### config.mk
export PLATFORM = asap7
export DESIGN_NAME = alu_n_bit_seq_flat
export DESIGN_NICKNAME = d
export VERILOG_FILES = /design/src/rtl/alu_n_bit_seq_if.sv /design/src/rtl/alu_n_bit_seq.sv /design/src/flat_wrapper.sv
export SDC_FILE = /design/constraint.sdc
export NUM_CORES = 1
export LEC_CHECK = 0
export BUFFER_PORTS_ARGS = -buffer_cell BUFx2_ASAP7_75t_R
export CAP_MARGIN = 40
export CORE_AREA = 1 1 13.2 13.4
export CORNER = TC
export DETAILED_ROUTE_END_ITERATION = 10
export DIE_AREA = 0 0 14.2 14.4
export PLACE_DENSITY = 0.77
export SYNTH_ARGS = -nofsm -noshare
export SYNTH_HDL_FRONTEND = slang
export SYNTH_SLANG_ARGS = --single-unit
### constraint.sdc
# times in ps, capacitances in fF
create_clock -name Clock_In -period 590 [get_ports Clock_In]
set_input_delay 0 -clock Clock_In [delete_from_list [all_inputs] [get_ports Clock_In]]
set_output_delay 0 -clock Clock_In [all_outputs]
set_load 0.5 [all_outputs]
### src/rtl/alu_n_bit_seq_if.sv
// Controller <-> ALU bundle: operation issue, handshake and result/flags.
// The controller drives the master side, the ALU the slave side.
interface alu_n_bit_seq_if #(
    parameter int DATA_WIDTH = 8
);
    logic                  Start_In;
    logic [DATA_WIDTH-1:0] Data_A_In;
    logic [DATA_WIDTH-1:0] Data_B_In;
    logic                  Carry_Borrowb_In;
    logic [3:0]            Operation_Select_In;
    logic                  Busy_Out;
    logic                  Done_Out;
    logic [DATA_WIDTH-1:0] Result_Out;
    logic [DATA_WIDTH-1:0] Result_High_Out;
    logic                  Carry_Out;
    logic                  Zero_Out;
    logic                  Negative_Out;
    logic                  Overflow_Out;

    modport master (
        output Start_In, Data_A_In, Data_B_In,
        output Carry_Borrowb_In, Operation_Select_In,
        input  Busy_Out, Done_Out, Result_Out, Result_High_Out,
        input  Carry_Out, Zero_Out, Negative_Out, Overflow_Out
    );

    modport slave (
        input  Start_In, Data_A_In, Data_B_In,
        input  Carry_Borrowb_In, Operation_Select_In,
        output Busy_Out, Done_Out, Result_Out, Result_High_Out,
        output Carry_Out, Zero_Out, Negative_Out, Overflow_Out
    );
endinterface

### src/rtl/alu_n_bit_seq.sv
// Registered N-bit ALU with Start/Busy/Done handshake.
// Single-cycle arithmetic/logic/shift; iterative unsigned MUL and DIV.
module alu_n_bit_seq #(
    parameter int DATA_WIDTH = 8
) (
    input logic            Clock_In,
    input logic            Reset_In,
    alu_n_bit_seq_if.slave alu_if
);
    localparam int W  = DATA_WIDTH;
    localparam int CW = $clog2(DATA_WIDTH);
    localparam logic [CW-1:0] CNT_INIT = CW'(DATA_WIDTH - 1);

    localparam logic [3:0] OP_ADD = 4'h0;
    localparam logic [3:0] OP_ADC = 4'h1;
    localparam logic [3:0] OP_SUB = 4'h2;
    localparam logic [3:0] OP_SBB = 4'h3;
    localparam logic [3:0] OP_INC = 4'h4;
    localparam logic [3:0] OP_DEC = 4'h5;
    localparam logic [3:0] OP_AND = 4'h6;
    localparam logic [3:0] OP_OR  = 4'h7;
    localparam logic [3:0] OP_XOR = 4'h8;
    localparam logic [3:0] OP_NOT = 4'h9;
    localparam logic [3:0] OP_SHL = 4'hA;
    localparam logic [3:0] OP_SHR = 4'hB;
    localparam logic [3:0] OP_ASR = 4'hC;
    localparam logic [3:0] OP_CMP = 4'hD;
    localparam logic [3:0] OP_MUL = 4'hE;
    localparam logic [3:0] OP_DIV = 4'hF;

    typedef enum logic {IDLE, RUN} state_t;

    state_t          state_q, state_d;
    logic [CW-1:0]   cnt_q, cnt_d;
    logic [W-1:0]    opnd_q, opnd_d;
    logic            is_div_q, is_div_d;
    logic [2*W-1:0]  acc_q, acc_d;
    logic [W-1:0]    res_q, res_d;
    logic [W-1:0]    resh_q, resh_d;
    logic            c_q, c_d;
    logic            z_q, z_d;
    logic            n_q, n_d;
    logic            v_q, v_d;
    logic            done_q, done_d;

    logic [W-1:0]    a, b, add_b;
    logic [3:0]      op;
    logic            cin, add_c, add_v;
    logic [W:0]      sum;

    logic [W:0]      mul_sum;
    logic [2*W-1:0]  mul_acc;
    logic [W:0]      prem, diff;
    logic [2*W-1:0]  div_acc;
    logic [2*W-1:0]  iter_acc;

    // Shared adder: every subtract becomes A + ~B + c
    always_comb begin
        a     = alu_if.Data_A_In;
        b     = alu_if.Data_B_In;
        op    = alu_if.Operation_Select_In;
        cin   = alu_if.Carry_Borrowb_In;
        add_b = b;
        add_c = 1'b0;
        unique case (op)
            OP_ADC: add_c = cin;
            OP_SUB, OP_CMP: begin
                add_b = ~b;
                add_c = 1'b1;
            end
            OP_SBB: begin
                add_b = ~b;
                add_c = cin;
            end
            OP_INC: begin
                add_b = '0;
                add_c = 1'b1;
            end
            OP_DEC: add_b = '1;
            default: ;
        endcase
        sum   = {1'b0, a} + {1'b0, add_b} + {{W{1'b0}}, add_c};
        add_v = (a[W-1] == add_b[W-1]) && (sum[W-1] != a[W-1]);
    end

    // One shift-add or restoring-divide step on the accumulator
    always_comb begin
        mul_sum  = {1'b0, acc_q[2*W-1:W]}
                 + {1'b0, (acc_q[0] ? opnd_q : {W{1'b0}})};
        mul_acc  = {mul_sum, acc_q[W-1:1]};
        prem     = acc_q[2*W-1:W-1];
        diff     = prem - {1'b0, opnd_q};
        div_acc  = diff[W] ? {prem[W-1:0], acc_q[W-2:0], 1'b0}
                           : {diff[W-1:0], acc_q[W-2:0], 1'b1};
        iter_acc = is_div_q ? div_acc : mul_acc;
    end

    // Next-state, iteration control and output loading
    always_comb begin
        state_d  = state_q;
        cnt_d    = cnt_q;
        opnd_d   = opnd_q;
        is_div_d = is_div_q;
        acc_d    = acc_q;
        res_d    = res_q;
        resh_d   = resh_q;
        c_d      = c_q;
        z_d      = z_q;
        n_d      = n_q;
        v_d      = v_q;
        done_d   = 1'b0;
        unique case (state_q)
            IDLE: begin
                if (alu_if.Start_In) begin
                    if (op == OP_MUL || (op == OP_DIV && b != '0)) begin
                        state_d  = RUN;
                        cnt_d    = CNT_INIT;
                        is_div_d = (op == OP_DIV);
                        opnd_d   = (op == OP_DIV) ? b : a;
                        acc_d    = {{W{1'b0}}, ((op == OP_DIV) ? a : b)};
                    end else begin
                        done_d = 1'b1;
                        resh_d = '0;
                        c_d    = 1'b0;
                        v_d    = 1'b0;
                        unique case (op)
                            OP_ADD, OP_ADC, OP_SUB,
                            OP_SBB, OP_INC, OP_DEC: begin
                                res_d = sum[W-1:0];
                                c_d   = sum[W];
                                v_d   = add_v;
                            end
                            OP_AND: res_d = a & b;
                            OP_OR:  res_d = a | b;
                            OP_XOR: res_d = a ^ b;
                            OP_NOT: res_d = ~a;
                            OP_SHL: begin
                                res_d = {a[W-2:0], cin};
                                c_d   = a[W-1];
                            end
                            OP_SHR: begin
                                res_d = {cin, a[W-1:1]};
                                c_d   = a[0];
                            end
                            OP_ASR: begin
                                res_d = {a[W-1], a[W-1:1]};
                                c_d   = a[0];
                            end
                            OP_CMP: begin
                                res_d = a;
                                c_d   = sum[W];
                                v_d   = add_v;
                            end
                            default: begin
                                // divide by zero
                                res_d  = '1;
                                resh_d = a;
                                v_d    = 1'b1;
                            end
                        endcase
                        z_d = (res_d == '0);
                        n_d = res_d[W-1];
                        if (op == OP_CMP) begin
                            z_d = (sum[W-1:0] == '0);
                            n_d = sum[W-1];
                        end
                    end
                end
            end
            RUN: begin
                acc_d = iter_acc;
                if (cnt_q == '0) begin
                    state_d = IDLE;
                    done_d  = 1'b1;
                    res_d   = iter_acc[W-1:0];
                    resh_d  = iter_acc[2*W-1:W];
                    c_d     = 1'b0;
                    if (is_div_q) begin
                        z_d = (iter_acc[W-1:0] == '0);
                        n_d = iter_acc[W-1];
                        v_d = 1'b0;
                    end else begin
                        z_d = (iter_acc == '0);
                        n_d = iter_acc[2*W-1];
                        v_d = (iter_acc[2*W-1:W] != '0);
                    end
                end else begin
                    cnt_d = cnt_q - CW'(1);
                end
            end
            default: state_d = IDLE;
        endcase
    end

    // State and output registers; reset aborts any running operation
    always_ff @(posedge Clock_In or posedge Reset_In) begin
        if (Reset_In) begin
            state_q  <= IDLE;
            cnt_q    <= '0;
            opnd_q   <= '0;
            is_div_q <= 1'b0;
            acc_q    <= '0;
            res_q    <= '0;
            resh_q   <= '0;
            c_q      <= 1'b0;
            z_q      <= 1'b0;
            n_q      <= 1'b0;
            v_q      <= 1'b0;
            done_q   <= 1'b0;
        end else begin
            state_q  <= state_d;
            cnt_q    <= cnt_d;
            opnd_q   <= opnd_d;
            is_div_q <= is_div_d;
            acc_q    <= acc_d;
            res_q    <= res_d;
            resh_q   <= resh_d;
            c_q      <= c_d;
            z_q      <= z_d;
            n_q      <= n_d;
            v_q      <= v_d;
            done_q   <= done_d;
        end
    end

    assign alu_if.Busy_Out        = (state_q == RUN);
    assign alu_if.Done_Out        = done_q;
    assign alu_if.Result_Out      = res_q;
    assign alu_if.Result_High_Out = resh_q;
    assign alu_if.Carry_Out       = c_q;
    assign alu_if.Zero_Out        = z_q;
    assign alu_if.Negative_Out    = n_q;
    assign alu_if.Overflow_Out    = v_q;
endmodule

### src/flat_wrapper.sv
// flat-port wrapper written by rule: the top's interface ports become plain ports
module alu_n_bit_seq_flat 
#(
    parameter int DATA_WIDTH = 8
)
  (Clock_In, Reset_In, alu_if_Start_In, alu_if_Data_A_In, alu_if_Data_B_In, alu_if_Carry_Borrowb_In, alu_if_Operation_Select_In, alu_if_Busy_Out, alu_if_Done_Out, alu_if_Result_Out, alu_if_Result_High_Out, alu_if_Carry_Out, alu_if_Zero_Out, alu_if_Negative_Out, alu_if_Overflow_Out);
  alu_n_bit_seq_if #(.DATA_WIDTH(DATA_WIDTH)) alu_if_i ();
  input logic Clock_In;
  input logic Reset_In;
  input wire logic [$bits(alu_if_i.Start_In)-1:0] alu_if_Start_In;
  input wire logic [$bits(alu_if_i.Data_A_In)-1:0] alu_if_Data_A_In;
  input wire logic [$bits(alu_if_i.Data_B_In)-1:0] alu_if_Data_B_In;
  input wire logic [$bits(alu_if_i.Carry_Borrowb_In)-1:0] alu_if_Carry_Borrowb_In;
  input wire logic [$bits(alu_if_i.Operation_Select_In)-1:0] alu_if_Operation_Select_In;
  output wire logic [$bits(alu_if_i.Busy_Out)-1:0] alu_if_Busy_Out;
  output wire logic [$bits(alu_if_i.Done_Out)-1:0] alu_if_Done_Out;
  output wire logic [$bits(alu_if_i.Result_Out)-1:0] alu_if_Result_Out;
  output wire logic [$bits(alu_if_i.Result_High_Out)-1:0] alu_if_Result_High_Out;
  output wire logic [$bits(alu_if_i.Carry_Out)-1:0] alu_if_Carry_Out;
  output wire logic [$bits(alu_if_i.Zero_Out)-1:0] alu_if_Zero_Out;
  output wire logic [$bits(alu_if_i.Negative_Out)-1:0] alu_if_Negative_Out;
  output wire logic [$bits(alu_if_i.Overflow_Out)-1:0] alu_if_Overflow_Out;
  assign alu_if_i.Start_In = alu_if_Start_In;
  assign alu_if_i.Data_A_In = alu_if_Data_A_In;
  assign alu_if_i.Data_B_In = alu_if_Data_B_In;
  assign alu_if_i.Carry_Borrowb_In = alu_if_Carry_Borrowb_In;
  assign alu_if_i.Operation_Select_In = alu_if_Operation_Select_In;
  assign alu_if_Busy_Out = alu_if_i.Busy_Out;
  assign alu_if_Done_Out = alu_if_i.Done_Out;
  assign alu_if_Result_Out = alu_if_i.Result_Out;
  assign alu_if_Result_High_Out = alu_if_i.Result_High_Out;
  assign alu_if_Carry_Out = alu_if_i.Carry_Out;
  assign alu_if_Zero_Out = alu_if_i.Zero_Out;
  assign alu_if_Negative_Out = alu_if_i.Negative_Out;
  assign alu_if_Overflow_Out = alu_if_i.Overflow_Out;
  alu_n_bit_seq #(.DATA_WIDTH(DATA_WIDTH)) u_core (.Clock_In(Clock_In), .Reset_In(Reset_In), .alu_if(alu_if_i));
endmodule
Word-level counts from Yosys, hierarchy flattened
Cells that the tools add are included.
{"block": "totals", "ff_bits": 50, "word_cells": 126}
{"block": "classes", "reduce_logical": 23, "n_mux": 58, "n_eq_ne": 22, "bitwise_logic": 6, "add_sub_neg": 5}
{"cell": "8-bit two-way mux", "n": 13}
{"cell": "8-bit case mux with 9 select lines", "n": 1}
{"cell": "16-bit two-way mux", "n": 4}
{"cell": "4-bit equality test (second input constant)", "n": 8}
{"cell": "16-bit case mux with 2 select lines", "n": 1}
{"cell": "8-bit case mux with 2 select lines", "n": 2}
{"cell": "8-bit zero test", "n": 3}
{"cell": "8-bit case mux with 3 select lines", "n": 1}
{"cell": "1-bit two-way mux", "n": 23}
{"cell": "8-bit by 8-bit adder with 9-bit output", "n": 2}
{"cell": "4-bit by 3-bit equality test with 1-bit output (second input constant)", "n": 4}
{"cell": "16-bit zero test", "n": 1}
{"cell": "8-bit NOT", "n": 2}
{"cell": "1-bit case mux with 2 select lines", "n": 8}
{"cell": "8-bit nonzero test", "n": 2}
{"cell": "14-bit OR reduction", "n": 1}
{"cell": "7-bit OR reduction", "n": 2}
{"cell": "9-bit by 1-bit adder with 9-bit output", "n": 1}
{"cell": "3-bit two-way mux", "n": 3}
{"cell": "3-bit AND reduction", "n": 3}
{"cell": "9-bit by 8-bit subtractor with 9-bit output", "n": 1}
{"cell": "8-bit bitwise AND", "n": 1}
{"cell": "4-bit by 2-bit equality test with 1-bit output (second input constant)", "n": 2}
{"cell": "2-bit != test (second input constant)", "n": 4}
{"cell": "other kinds (18)", "n": 21}

Longest topological paths before layout
Gate-level depths: netlist of run 1.
{"block": "logic_depth", "word_depth": 14, "ltp_mapped": 18, "mapped_depth_nobuf": 18}

Least setup slack after synthesis of run 1
No wires, ideal clock.
{"block": "synth_path", "path_type": "reg-to-reg", "from": "register u_core.acc_q[0]", "to": "register u_core.v_q, in the netlist u_core.alu_if.Overflow_Out", "arrival_ps": 580.5, "stages_incl_launch_ff": 18, "setup_slack_ps": -13.3, "period_less_slack_ps": 603.3, "setup_time_ps": 22.8, "required_ps": 567.2, "cell_sequence": "DFFASRHQNx1 -> BUFx2 -> OR3x1 -> BUFx2 -> OA33x2 -> OA21x2 -> FAx1 -> FAx1 -> FAx1 -> FAx1 -> XOR2x2 -> XNOR2x2 -> AO22x1 -> AOI211x1 -> AOI211x1 -> AO31x2 -> AO32x1 -> AOI21x1"}
{"block": "synth_between", "elab_chain_len": 7}
{"element": "start, declared", "line": "alu_n_bit_seq.sv:37", "rtl": "logic [2*W-1:0] acc_q, acc_d;"}
{"element": "start signal, assigned", "line": "alu_n_bit_seq.sv:202", "rtl": "acc_q <= '0;"}
{"element": "start signal, assigned", "line": "alu_n_bit_seq.sv:215", "rtl": "acc_q <= acc_d;"}
{"element": "8-bit two-way mux", "line": "alu_n_bit_seq.sv:89", "rtl": "+ {1'b0, (acc_q[0] ? opnd_q : {W{1'b0}})};"}
{"element": "8-bit by 8-bit adder with 9-bit output", "line": "alu_n_bit_seq.sv:89"}
{"element": "16-bit two-way mux", "line": "alu_n_bit_seq.sv:95", "rtl": "iter_acc = is_div_q ? div_acc : mul_acc;"}
{"element": "8-bit nonzero test", "line": "alu_n_bit_seq.sv:185", "rtl": "v_d = (iter_acc[2*W-1:W] != '0);"}
{"element": "1-bit two-way mux", "line": "alu_n_bit_seq.sv:178", "rtl": "if (is_div_q) begin"}
{"element": "1-bit two-way mux", "line": "alu_n_bit_seq.sv:172", "rtl": "if (cnt_q == '0) begin"}
{"element": "1-bit case mux with 2 select lines", "line": "alu_n_bit_seq.sv:112", "rtl": "unique case (state_q)"}
{"element": "end signal, assigned", "line": "alu_n_bit_seq.sv:221", "rtl": "v_q <= v_d;"}
{"element": "end, declared", "line": "alu_n_bit_seq.sv:43", "rtl": "logic v_q, v_d;"}
Every way passes these cells. The select of a mux whose other input is x is not followed.
A chain may end at the register's enable or synchronous reset.

Final worst setup path of run 1
{"block": "layout_path", "from": "register u_core.opnd_q[0]", "to": "register u_core.v_q, in the netlist u_core.alu_if.Overflow_Out"}
{"block": "layout_between", "elab_chain_len": 7, "word_cells_on_any_way": 9, "cone_classes": "2 x add/sub; 6 x mux; 1 x reduce/logical"}
{"element": "start, declared", "line": "alu_n_bit_seq.sv:35", "rtl": "logic [W-1:0] opnd_q, opnd_d;"}
{"element": "start signal, assigned", "line": "alu_n_bit_seq.sv:213", "rtl": "opnd_q <= opnd_d;"}
{"element": "9-bit by 8-bit subtractor with 9-bit output or 8-bit two-way mux (tied branches)", "line": "alu_n_bit_seq.sv:92, alu_n_bit_seq.sv:89"}
{"element": "16-bit two-way mux or 8-bit by 8-bit adder with 9-bit output (tied branches)", "line": "alu_n_bit_seq.sv:93, alu_n_bit_seq.sv:89"}
{"element": "16-bit two-way mux *", "line": "alu_n_bit_seq.sv:95"}
{"element": "8-bit nonzero test *", "line": "alu_n_bit_seq.sv:185"}
{"element": "1-bit two-way mux *", "line": "alu_n_bit_seq.sv:178"}
{"element": "1-bit two-way mux *", "line": "alu_n_bit_seq.sv:172"}
{"element": "1-bit case mux with 2 select lines *", "line": "alu_n_bit_seq.sv:112"}
Mark *: on every way between the ends. The rest lies on a longest branch, timed or not. The select of a mux whose other input is x is not followed.

==> flow_summary.toml, run 1 <==
[setup_path]
worst_path_max_delay_cell = "DFFASRHQNx1"
r2r-end = "u_core.alu_if.Overflow_Out"
path_max_fanout = 7
crit_required_ps = 631
crit_path_max_incr_delay_ps = 74
startpoint = "u_core.opnd_q[0]"
crit_arrival_ps = 623
path_class = "register to register"
end_kind = "register"
setup.worst_path.start_class = "register"
reg2reg_from = "u_core.opnd_q[0]"
reg2reg_depth = 18
r2r_setup_slack_ps = 9
path_cells = "INVx1 > AND2x2 > FAx1 > MAJx2 > AO21x1 > OAI21x1 > FAx1 > INVx1 > FAx1 > MAJx2 > BUFx6f > NAND3x2 > NAND3x2 > AO221x1 > OA211x2 > AO31x2 > AO32x1 > AOI21x1"
timing.critical_path.mode_cell = "FAx1"
cp-endpoint = "u_core.alu_if.Overflow_Out"

[layout]
post-route-util = 0.6010
diodes = 0
syn2layout_area_growth_pct = 9.977
drive_gt1_frac = 0.3316
fin_nets = 785

[floorplan]
dieArea_um2 = 204.5
die_x_um = 14.20
pin_count = 46
core.rowCount = 45
start_util = 0.5465
core_um2 = 147.6
fp.dieH_um = 14.40

[logic_synthesis]
ys.flop_type = "DFFASRHQNx1"
synth-seq-cells = 50
ys_seq_area_frac = 0.2350
yosys_warnings = 1
synthDistinctLibCells = 45
ys_async_sr_fraction = 1.000
synth_top_cell_by_area = "DFFASRHQNx1"
synth_top_area_frac = 0.2350
synth_area_um2 = 80.67
synthCells = 664
yosys-top-cells-area = "DFFASRHQNx1 (23%), AO21x1 (8.8%), AO22x1 (4.4%)"
avgSynthCellArea_um2 = 0.1215

[global_route]
grt_use_total = 0.1162
grt_pass1_vias = 6006
grt_max_degree = 51
overflow = 0
grt_pass1_wl_um = 3067

[clock_network]
cts_root_buf = "BUFx4"
clkTransAtPathRegs_ps = 28
clock_sinks = 50
cts_max_level = 2
cts-buffers-inserted = 5
cts_tree = "built"
insertion_delay_ps = 60
cts_buffer_depth = 2

[placed_design]
dpl.hpwl_um = 1529
pre_cts_slack_ps = 8.022
portBuffers = 45
gp_congestion = 0.5962

[sta]
fmax_ghz = 1.720
skew_ps = 4.409
finalHoldViolations = 0
finalCritPeriodShare = 0.9855
tightest_slew_ps = 225.7
worst_slack_ps = 8.537
fin_setup_tns_ps = 0
relSlewSlack = 0.2948
finalSetupViolCount = 0
drv_slew = 0
min_period_ps = 581.5

[route]
firstDrtPassIters = 4
via_per_inst = 8.206
drt_iter0_drc = 236
drc = 0
vias = 6901
post_drt_wl_per_cell_um = 2.375
m2Wirelength_um = 665
route.m3.wl_um = 968
wl_um = 1997
route.m4.wl_um = 308
detail-route-antenna-nets = 0

[run_status]
status = "completed"

[pwr]
total_power_mw = 0.7699
p_per_area_nw_per_um2 = 8678
ir_drop_v = 0.002521
p_leak_nw = 61.94

[min_path]
hp-class = "input port to asynchronous set/reset pin"

[run]
maxCapViolCount = 0
-- layout by cell type, fill, tap and decap left out, types with 11 or more instances in the layout --
cell / n
NAND2x1: 33
OR2x2: 22
AO22x1: 27
OR3x1: 16
AO21x1: 81
OA211x2: 27
AND3x1: 31
INVx1: 72
BUFx2: 52
XNOR2x2: 13
AO221x1: 21
TIEHIx1: 50
DFFASRHQNx1: 50
OA21x2: 21
AND2x2: 39
AOI21x1: 15
BUFx3: 30
AO32x1: 15
NOR2x1: 24
FAx1: 11
-- repair_timing --
| item | 4_1_cts | 5_1_grt |
|---|---|---|
| setup endpoints to repair | 0 | 3 |
| resized for setup | 0 | 4 |
| endpoints found under the hold margin | 55 | 0 |
| setup buffers | 0 | 11 |
| hold buffers | 6 | 0 |
-- report_power, final --
group / internal, mW / switching (mW)
clock network: 0.0186 / 0.0324
registers: 0.160 / 0.0419
logic: 0.253 / 0.264
-- cells by family (layout without fill, tap and decap cells) --
kind of cell / Yosys count / in the layout / share of synthesized area
other: 1 / 50 / 0.0005422
DFF: 50 / 50 / 0.2350
adders and majority gates: 19 / 19 / 0.04085
buffers and inverters: 130 / 168 / 0.09778
xor gates and xnor gates: 23 / 23 / 0.04627
and+or+nand+nor: 198 / 198 / 0.2261
AOI/OAI and AO/OA: 243 / 243 / 0.3535
-- registers in the layout, indices dropped and copies added (netlist names) --
signal,cells
u_core.alu_if.Result_High_Out,8
u_core.is_div_q,1
u_core.alu_if.Negative_Out,1
u_core.opnd_q,8
u_core.alu_if.Carry_Out,1
u_core.cnt_q,3
u_core.alu_if.Result_Out,8
u_core.alu_if.Done_Out,1
u_core.alu_if.Zero_Out,1
u_core.acc_q,16
u_core.alu_if.Overflow_Out,1
u_core.alu_if.Busy_Out,1
-- metal layers --
layer | GRT usage | part of all wire
M2 | 0.2786 | 0.33
M3 | 0.2327 | 0.48
M4 | 0.03344 | 0.15
M5 | 0.02123 | 0.026
M6 | 0 | 0.0010
M7 | 0 | 0
-- worst min-delay path by stage --
stage	start	to	slack, ps	cells after the start
3_5_place_dp	Reset_In	u_core.alu_if.Result_High_Out[4]	56	2
6_report	Reset_In	u_core.acc_q[14]	0.09	3
4_1_cts	alu_if_Data_B_In[5]	u_core.opnd_q[5]	2	4
3_3_place_gp	Reset_In	u_core.alu_if.Result_High_Out[4]	56	2
5_1_grt	alu_if_Data_B_In[5]	u_core.opnd_q[5]	3	4
2_1_floorplan	alu_if_Data_A_In[1]	u_core.alu_if.Result_High_Out[1]	26	2
-- synth_stat cells (3+ instances only) --
| library cell | n |
|---|---|
| AND2x2 | 39 |
| AND5x1 | 7 |
| OR4x1 | 8 |
| AO31x2 | 6 |
| AO32x1 | 15 |
| INVx1 | 73 |
| OA211x2 | 27 |
| AOI211x1 | 7 |
| AND3x1 | 31 |
| XOR2x2 | 7 |
| OA21x2 | 21 |
| OAI21x1 | 10 |
| MAJx2 | 8 |
| FAx1 | 11 |
| BUFx2 | 44 |
| NAND2x1 | 33 |
| BUFx6f | 3 |
| AOI221x1 | 4 |
| AOI21x1 | 15 |
| NAND3x1 | 3 |
| AO22x1 | 27 |
| AND4x1 | 8 |
| OR2x2 | 22 |
| OR3x1 | 18 |
| INVx2 | 3 |
| DFFASRHQNx1 | 50 |
| BUFx3 | 3 |
| AO221x1 | 21 |
| NOR2x1 | 24 |
| AO21x1 | 81 |
| XNOR2x1 | 3 |
| XNOR2x2 | 13 |
-- per-stage QoR --
step	instance area, um^2	hold WS [ps]	cells
global placement	86.23	55.80	816
floorplan	82.81	25.71	713
detailed placement	86.23	55.62	816
global route	88.72	2.753	841
finish	88.72	0.08633	841
CTS	87.41	1.601	830
-- area by class of cell --
class                   count  area [um^2]
clock buffers               6       0.5832
clock inverters             2       0.1604
fillers                   771        58.90
inverters                  77        3.499
multi-input cells         483        54.08
flip-flops and latches     50        18.95
well taps                  90        2.624
tie cells                  50        2.187
repair buffers             83        6.634
-- worst max-delay path: cells and delay by family (launching register included) --
| kind | cells | cell delay [ps] |
|---|---|---|
| compound gates | 7 | 184 |
| fa+ha+maj | 5 | 160 |
| buf+inv | 3 | 64 |
| flops | 1 | 74 |
| simple gates | 3 | 77 |
No activity file was read; power rests on OpenSTA's default activity.
==> inputs of run 2 (changes only) <==
--- a/config.mk
+++ b/config.mk
@@ -11,7 +11,7 @@
 export CORNER = TC
 export DETAILED_ROUTE_END_ITERATION = 10
 export DIE_AREA = 0 0 14.2 14.4
-export PLACE_DENSITY = 0.77
+export PLACE_DENSITY = 0.89
 export SYNTH_ARGS = -nofsm -noshare
 export SYNTH_HDL_FRONTEND = slang
 export SYNTH_SLANG_ARGS = --single-unit
==> flow_summary.toml, run 2 (synthesis results as in run 1) <==
[clock_network]
cts_root_buf = "BUFx4"
cts_buffer_depth = 2
clkTransAtPathRegs_ps = 28
cts_tree = "built"
insertion_delay_ps = 60
clock_sinks = 50
cts-buffers-inserted = 5
cts_max_level = 2

[setup_path]
path_cells = "INVx1 > AND2x2 > FAx1 > MAJx2 > AO21x1 > OAI21x1 > FAx1 > INVx1 > FAx1 > MAJx2 > OR3x2 > AND5x1 > AO221x1 > OA211x2 > AO31x2 > AO32x1 > AOI21x1"
worst_path_max_delay_cell = "DFFASRHQNx1"
path_class = "register to register"
crit_path_max_incr_delay_ps = 70
crit_arrival_ps = 629
startpoint = "u_core.opnd_q[0]"
crit_required_ps = 631
crit_family = "compound AO/OA/AOI/OAI gates"
reg2reg_from = "u_core.opnd_q[0]"
setup.worst_path.start_class = "register"
timing.critical_path.mode_cell = "FAx1"
path_max_fanout = 7
end_kind = "register"
path_buf_inv = 2

[min_path]
hp-class = "input port to register"
hp-start = "alu_if_Data_A_In[2]"

[route]
via_per_inst = 8.348
drc = 0
wl_um = 1997
detail-route-antenna-nets = 0
vias = 6962
route.m4.wl_um = 331
post_drt_wl_per_cell_um = 2.394
drt_iter0_drc = 315
firstDrtPassIters = 4
m2Wirelength_um = 622
route.m3.wl_um = 1002

[run_status]
status = "completed"

[floorplan]
core_um2 = 147.6
die_x_um = 14.20
core.rowCount = 45
fp.dieH_um = 14.40
dieArea_um2 = 204.5
pin_count = 46
start_util = 0.5465

[layout]
final_cell_mix = "AO21x1 (81), INVx1 (72), BUFx2 (51)"
regMostFlops = "u_core.acc_q"
fillCellCount = 743
largest_reg_flops = 16
post-route-util = 0.5980
drive_gt1_frac = 0.3253
multi_input_comb_area_um2 = 54.08
seq_area_um2 = 18.95
diodes = 0
fin_nets = 778
syn2layout_area_growth_pct = 9.434
layout_commonest_cell = "AO21x1"

[placed_design]
portBuffers = 45
dpl.hpwl_um = 1533
pre_cts_slack_ps = -6.126
gp_congestion = 0.6041

[sta]
finalHoldViolations = 0
drv_slew = 0
fmax_ghz = 1.702
skew_ps = 4.643
relSlewSlack = 0.3199
finalSetupViolCount = 0
rsz0062_at_grt = "yes"
tightest_slew_ps = 217.6
min_period_ps = 587.5
worst_slack_ps = 2.502
finalCritPeriodShare = 0.9958

[pwr]
p_leak_nw = 61.29
ir_drop_v = 0.002480
intPower_mw = 0.4375
p_per_area_nw_per_um2 = 8770
p_seq_frac = 0.262
p_switching_mw = 0.3367
combPwrFrac = 0.658
pwr-share-clk = 0.079
total_power_mw = 0.7743
p_sw_frac = 0.4349

[global_route]
grt_use_total = 0.1182
grt_pass1_vias = 6128
overflow = 0
grt_pass1_wl_um = 3127
grt_max_degree = 51

[run]
maxCapViolCount = 0
run 2: stage by stage:
stage	setup TNS [ps]	instance area [um^2]	cells	hold slack (ps)
after floorplan	0	82.81	713	25.71
after CTS	0	87.45	827	0.1766
after global placement	0	85.82	812	54.78
after global routing	-16.38	88.28	834	1.971
final	0	88.28	834	0.4328
after detailed placement	-9.187	85.82	812	55.96
run 2: final cells by class:
cell class,instances,area share
clock buffers,8,0.01090
well taps,90,0.02973
tie cells,50,0.02477
flip-flops and latches,50,0.2147
repair buffers,76,0.06771
inverters,77,0.03964
multi-input cells,483,0.6126
run 2: repair_timing:
action,in CTS,in global routing
gates resized for setup,1,5
endpoints found under the setup margin,2,2
setup buffers,2,8
cloned,0,0
pin swaps,0,19
hold endpoints to repair,54,0
hold buffers,5,0
run 2: power by group through the flow:
| stage | Combinational, mW | Clock [mW] | Sequential [mW] |
|---|---|---|---|
| after CTS | 0.488 | 0.0612 | 0.202 |
| final | 0.510 | 0.0613 | 0.203 |
| after detailed placement | 0.480 | 0 | 0.206 |
| after global routing | 0.530 | 0.0639 | 0.206 |
| after floorplan | 0.407 | 0 | 0.202 |
| after global placement | 0.470 | 0 | 0.204 |
run 2: worst register-to-register path, stage by stage, from the launching register on:
cell and delay (ps):
DFFASRHQNx1 70, INVx1 19, AND2x2 26, FAx1 24
MAJx2 34, AO21x1 25, OAI21x1 13, FAx1 32
INVx1 25, FAx1 31, MAJx2 47, OR3x2 53
AND5x1 30, AO221x1 35, OA211x2 40, AO31x2 21
AO32x1 32, AOI21x1 14
run 2: final timing paths:
kind / endpoint / slack, ps / depth (start not counted)
setup / recovery: u_core.alu_if.Overflow_Out / 3 / 17
hold / removal: u_core.alu_if.Result_High_Out[2] / 0.4 / 3
setup reg to reg: u_core.alu_if.Overflow_Out / 3 / 17
hold reg to reg: u_core.alu_if.Result_Out[6] / 58 / 1
max in group asynchronous: u_core.alu_if.Carry_Out / 544 / 3
min in group asynchronous: u_core.alu_if.Result_High_Out[4] / 4 / 3
run 2: routing by layer:
| layer | vias to the layer above | track usage | share of wire |
|---|---|---|---|
| M2 | 3765 | 0.2843 | 0.31 |
| M1 | 2463 | - | - |
| M7 | - | 0 | 0 |
| M5 | 0 | 0.02323 | 0.021 |
| M6 | 0 | 0 | 0 |
| M3 | 692 | 0.2408 | 0.50 |
| M4 | 42 | 0.02592 | 0.17 |
==> inputs of run 3 (changes only) <==
--- a/config.mk
+++ b/config.mk
@@ -5,13 +5,14 @@
 export SDC_FILE = /design/constraint.sdc
 export NUM_CORES = 1
 export LEC_CHECK = 0
+export ABC_AREA = 1
 export BUFFER_PORTS_ARGS = -buffer_cell BUFx2_ASAP7_75t_R
-export CAP_MARGIN = 40
-export CORE_AREA = 1 1 13.2 13.4
+export CAP_MARGIN = 10
+export CORE_AREA = 1 1 12.8 13
 export CORNER = TC
 export DETAILED_ROUTE_END_ITERATION = 10
-export DIE_AREA = 0 0 14.2 14.4
-export PLACE_DENSITY = 0.89
+export DIE_AREA = 0 0 13.8 14
+export PLACE_DENSITY = 0.9
 export SYNTH_ARGS = -nofsm -noshare
 export SYNTH_HDL_FRONTEND = slang
 export SYNTH_SLANG_ARGS = --single-unit
==> flow_summary.toml, run 3 <==
[route]
drc = 0
firstDrtPassIters = 3
drt_iter0_drc = 93
vias = 6008
via_per_inst = 7.052
wl_um = 1640
detail-route-antenna-nets = 0
post_drt_wl_per_cell_um = 1.925

[clock_network]
clkTransAtPathRegs_ps = 31
cts-buffers-inserted = 5
cts_tree = "built"
cts_root_buf = "BUFx4"
insertion_delay_ps = 60
clock_sinks = 50
cts_max_level = 2
cts_buffer_depth = 2

[global_route]
grt_pass1_vias = 5448
grt_use_total = 0.1053
overflow = 0
grt_pass1_wl_um = 2658
grt_max_degree = 51

[sta]
finalSetupViolCount = 0
drv_slew = 0
fmax_ghz = 1.756
min_period_ps = 569.5
finalCritPeriodShare = 0.9652
rsz0062_at_grt = "no"
relSlewSlack = 0.3223
tightest_slew_ps = 216.9
skew_ps = 3.531
finalHoldViolations = 0
fin_setup_tns_ps = 0

[logic_synthesis]
avgSynthCellArea_um2 = 0.1170
synth_top_area_frac = 0.2473
ys_async_sr_fraction = 1.000
ys_top_cells_by_count = "AO21x1 (100), INVx1 (99), NOR2x1 (74), NAND2x1 (54), DFFASRHQNx1 (50)"
synthMostInstantiatedCell = "AO21x1"
synthDistinctLibCells = 44
yosys_warnings = 1
ys_seq_area_frac = 0.2473
synth_top_cell_by_area = "DFFASRHQNx1"
synthCells = 655
synth-seq-cells = 50
synth_area_um2 = 76.63
ys.flop_type = "DFFASRHQNx1"
yosys-top-cells-area = "DFFASRHQNx1 (25%), AO21x1 (11%), NOR2x1 (8.4%)"

[layout]
largest_reg_flops = 16
instances_no_fill = 852
diodes = 0
final_cell_mix = "AO21x1 (99), INVx1 (97), NOR2x1 (73)"
syn2layout_area_growth_pct = 12.01
layout_commonest_cell = "AO21x1"
drive_gt1_frac = 0.2670
fin_nets = 798
regMostFlops = "u_core.acc_q"

[setup_path]
setup.worst_path.start_class = "register"
crit_path_max_incr_delay_ps = 70
path_buf_inv = 5
path_cells = "INVx2 > NOR2x2 > FAx1 > AO21x1 > AOI22x1 > FAx1 > INVx1 > FAx1 > INVx1 > OR2x2 > AO21x2 > XOR2x2 > BUFx3 > NOR2x1 > AO21x1 > AOI21x1 > NAND2x1 > NOR2x1 > INVx1 > OAI21x1 > AOI21x1 > OAI21x1"
path_class = "register to register"
worst_path_max_delay_cell = "DFFASRHQNx1"
crit_required_ps = 633
crit_arrival_ps = 612
end_kind = "register"
path_max_fanout = 5
crit_family = "compound AO/OA/AOI/OAI gates"

[run_status]
status = "completed"

[placed_design]
dp.cells = 821
portBuffers = 45
gp_congestion = 0.5657
dpl.hpwl_um = 1332

[floorplan]
core.rowCount = 44
fp.dieH_um = 14
dieArea_um2 = 193.2
start_util = 0.5480
die_x_um = 13.80
pin_count = 46
core_um2 = 139.9

[pwr]
ir_drop_v = 0.002844
p_per_area_nw_per_um2 = 9750
p_leak_nw = 59.54

[min_path]
hp-class = "input port to asynchronous set/reset pin"

[run]
maxCapViolCount = 0
## run 3: cell count changes in the layout (fill, tap and decap cells not counted), moves of 24 or more
| cell | previous run | this run |
|---|---|---|
| NOR2x1 | 24 | 73 |
| INVx1 | 72 | 97 |
| AO22x1 | 26 | 2 |
| OA211x2 | 27 | 1 |
## run 3: path summary, 6_finish.rpt
kind / start / to / slack, ps / depth (start not counted)
max: u_core.acc_q[7] / u_core.alu_if.Zero_Out / 21 / 22
min: Reset_In / u_core.alu_if.Negative_Out / 3 / 3
max reg2reg: u_core.acc_q[7] / u_core.alu_if.Zero_Out / 21 / 22
min reg2reg: u_core.acc_q[3] / u_core.acc_q[3] / 58 / 1
max in group asynchronous: Reset_In / u_core.acc_q[12] / 541 / 3
min in group Clock_In: alu_if_Data_B_In[0] / u_core.opnd_q[0] / 5 / 4
## run 3: final cells by class
cell class / count / area [um^2]
timing repair buffer: 76 / 5.774
sequential: 50 / 18.95
multi-input combinational: 472 / 50.49
clock buffer: 6 / 0.5832
clock inverter: 2 / 0.2187
tie: 50 / 2.187
fill: 744 / 54.02
tap: 88 / 2.566
inverter: 108 / 5.059
## run 3: repair_timing
item / 4_1_cts / 5_1_grt
setup buffers: 0 / 6
hold buffers: 16 / 1
hold endpoints to repair: 62 / 1
endpoints found under the setup margin: 0 / 1
resized for setup: 0 / 4
## run 3: tightest hold or removal path, delay by kind of cell
family	cells	cell delay, ps
buffers and inverters	3	110
## run 3: kinds of logic (layout without fill, tap and decap cells)
family,count (synthesis),in the layout,share of synthesized area
AOI/OAI and AO/OA,223,223,0.3031
xor gates and xnor gates,15,15,0.03234
adders and majority gates,11,11,0.02930
buffers and inverters,132,192,0.09418
DFF,50,50,0.2473
other,1,50,0.0005708
and+or+nand+nor,223,223,0.2932
## run 3: stage by stage
step                      area, um^2  hold slack [ps]  utilization  worst slack [ps]  power, mW
after floorplan                78.78            21.87            -             42.00     0.6821
after global placement         83.15            45.37       0.5946             29.43     0.7505
after detailed placement       83.15            45.64       0.5946             17.44     0.7579
after CTS                      85.12           0.7202       0.6086             17.72     0.8143
after global routing           85.83            1.813       0.6137            0.8064     0.8700
final                          85.83            3.145       0.6137             20.54     0.8369
## run 3: report_power, final
group          switching (mW)  internal (mW)  total, mW
combinational           0.318          0.266      0.584
sequential             0.0388          0.159      0.198
clock                  0.0355         0.0195     0.0550
## run 3: layer usage
metal  wire, um  GRT usage  vias to the layer above
M1            -          -                     2281
M2          554     0.2396                     3257
M3          859     0.2250                      446
M4          199    0.02480                       24
M5           27    0.02003                        0
M6            0          0                        0
M7            0          0                        -
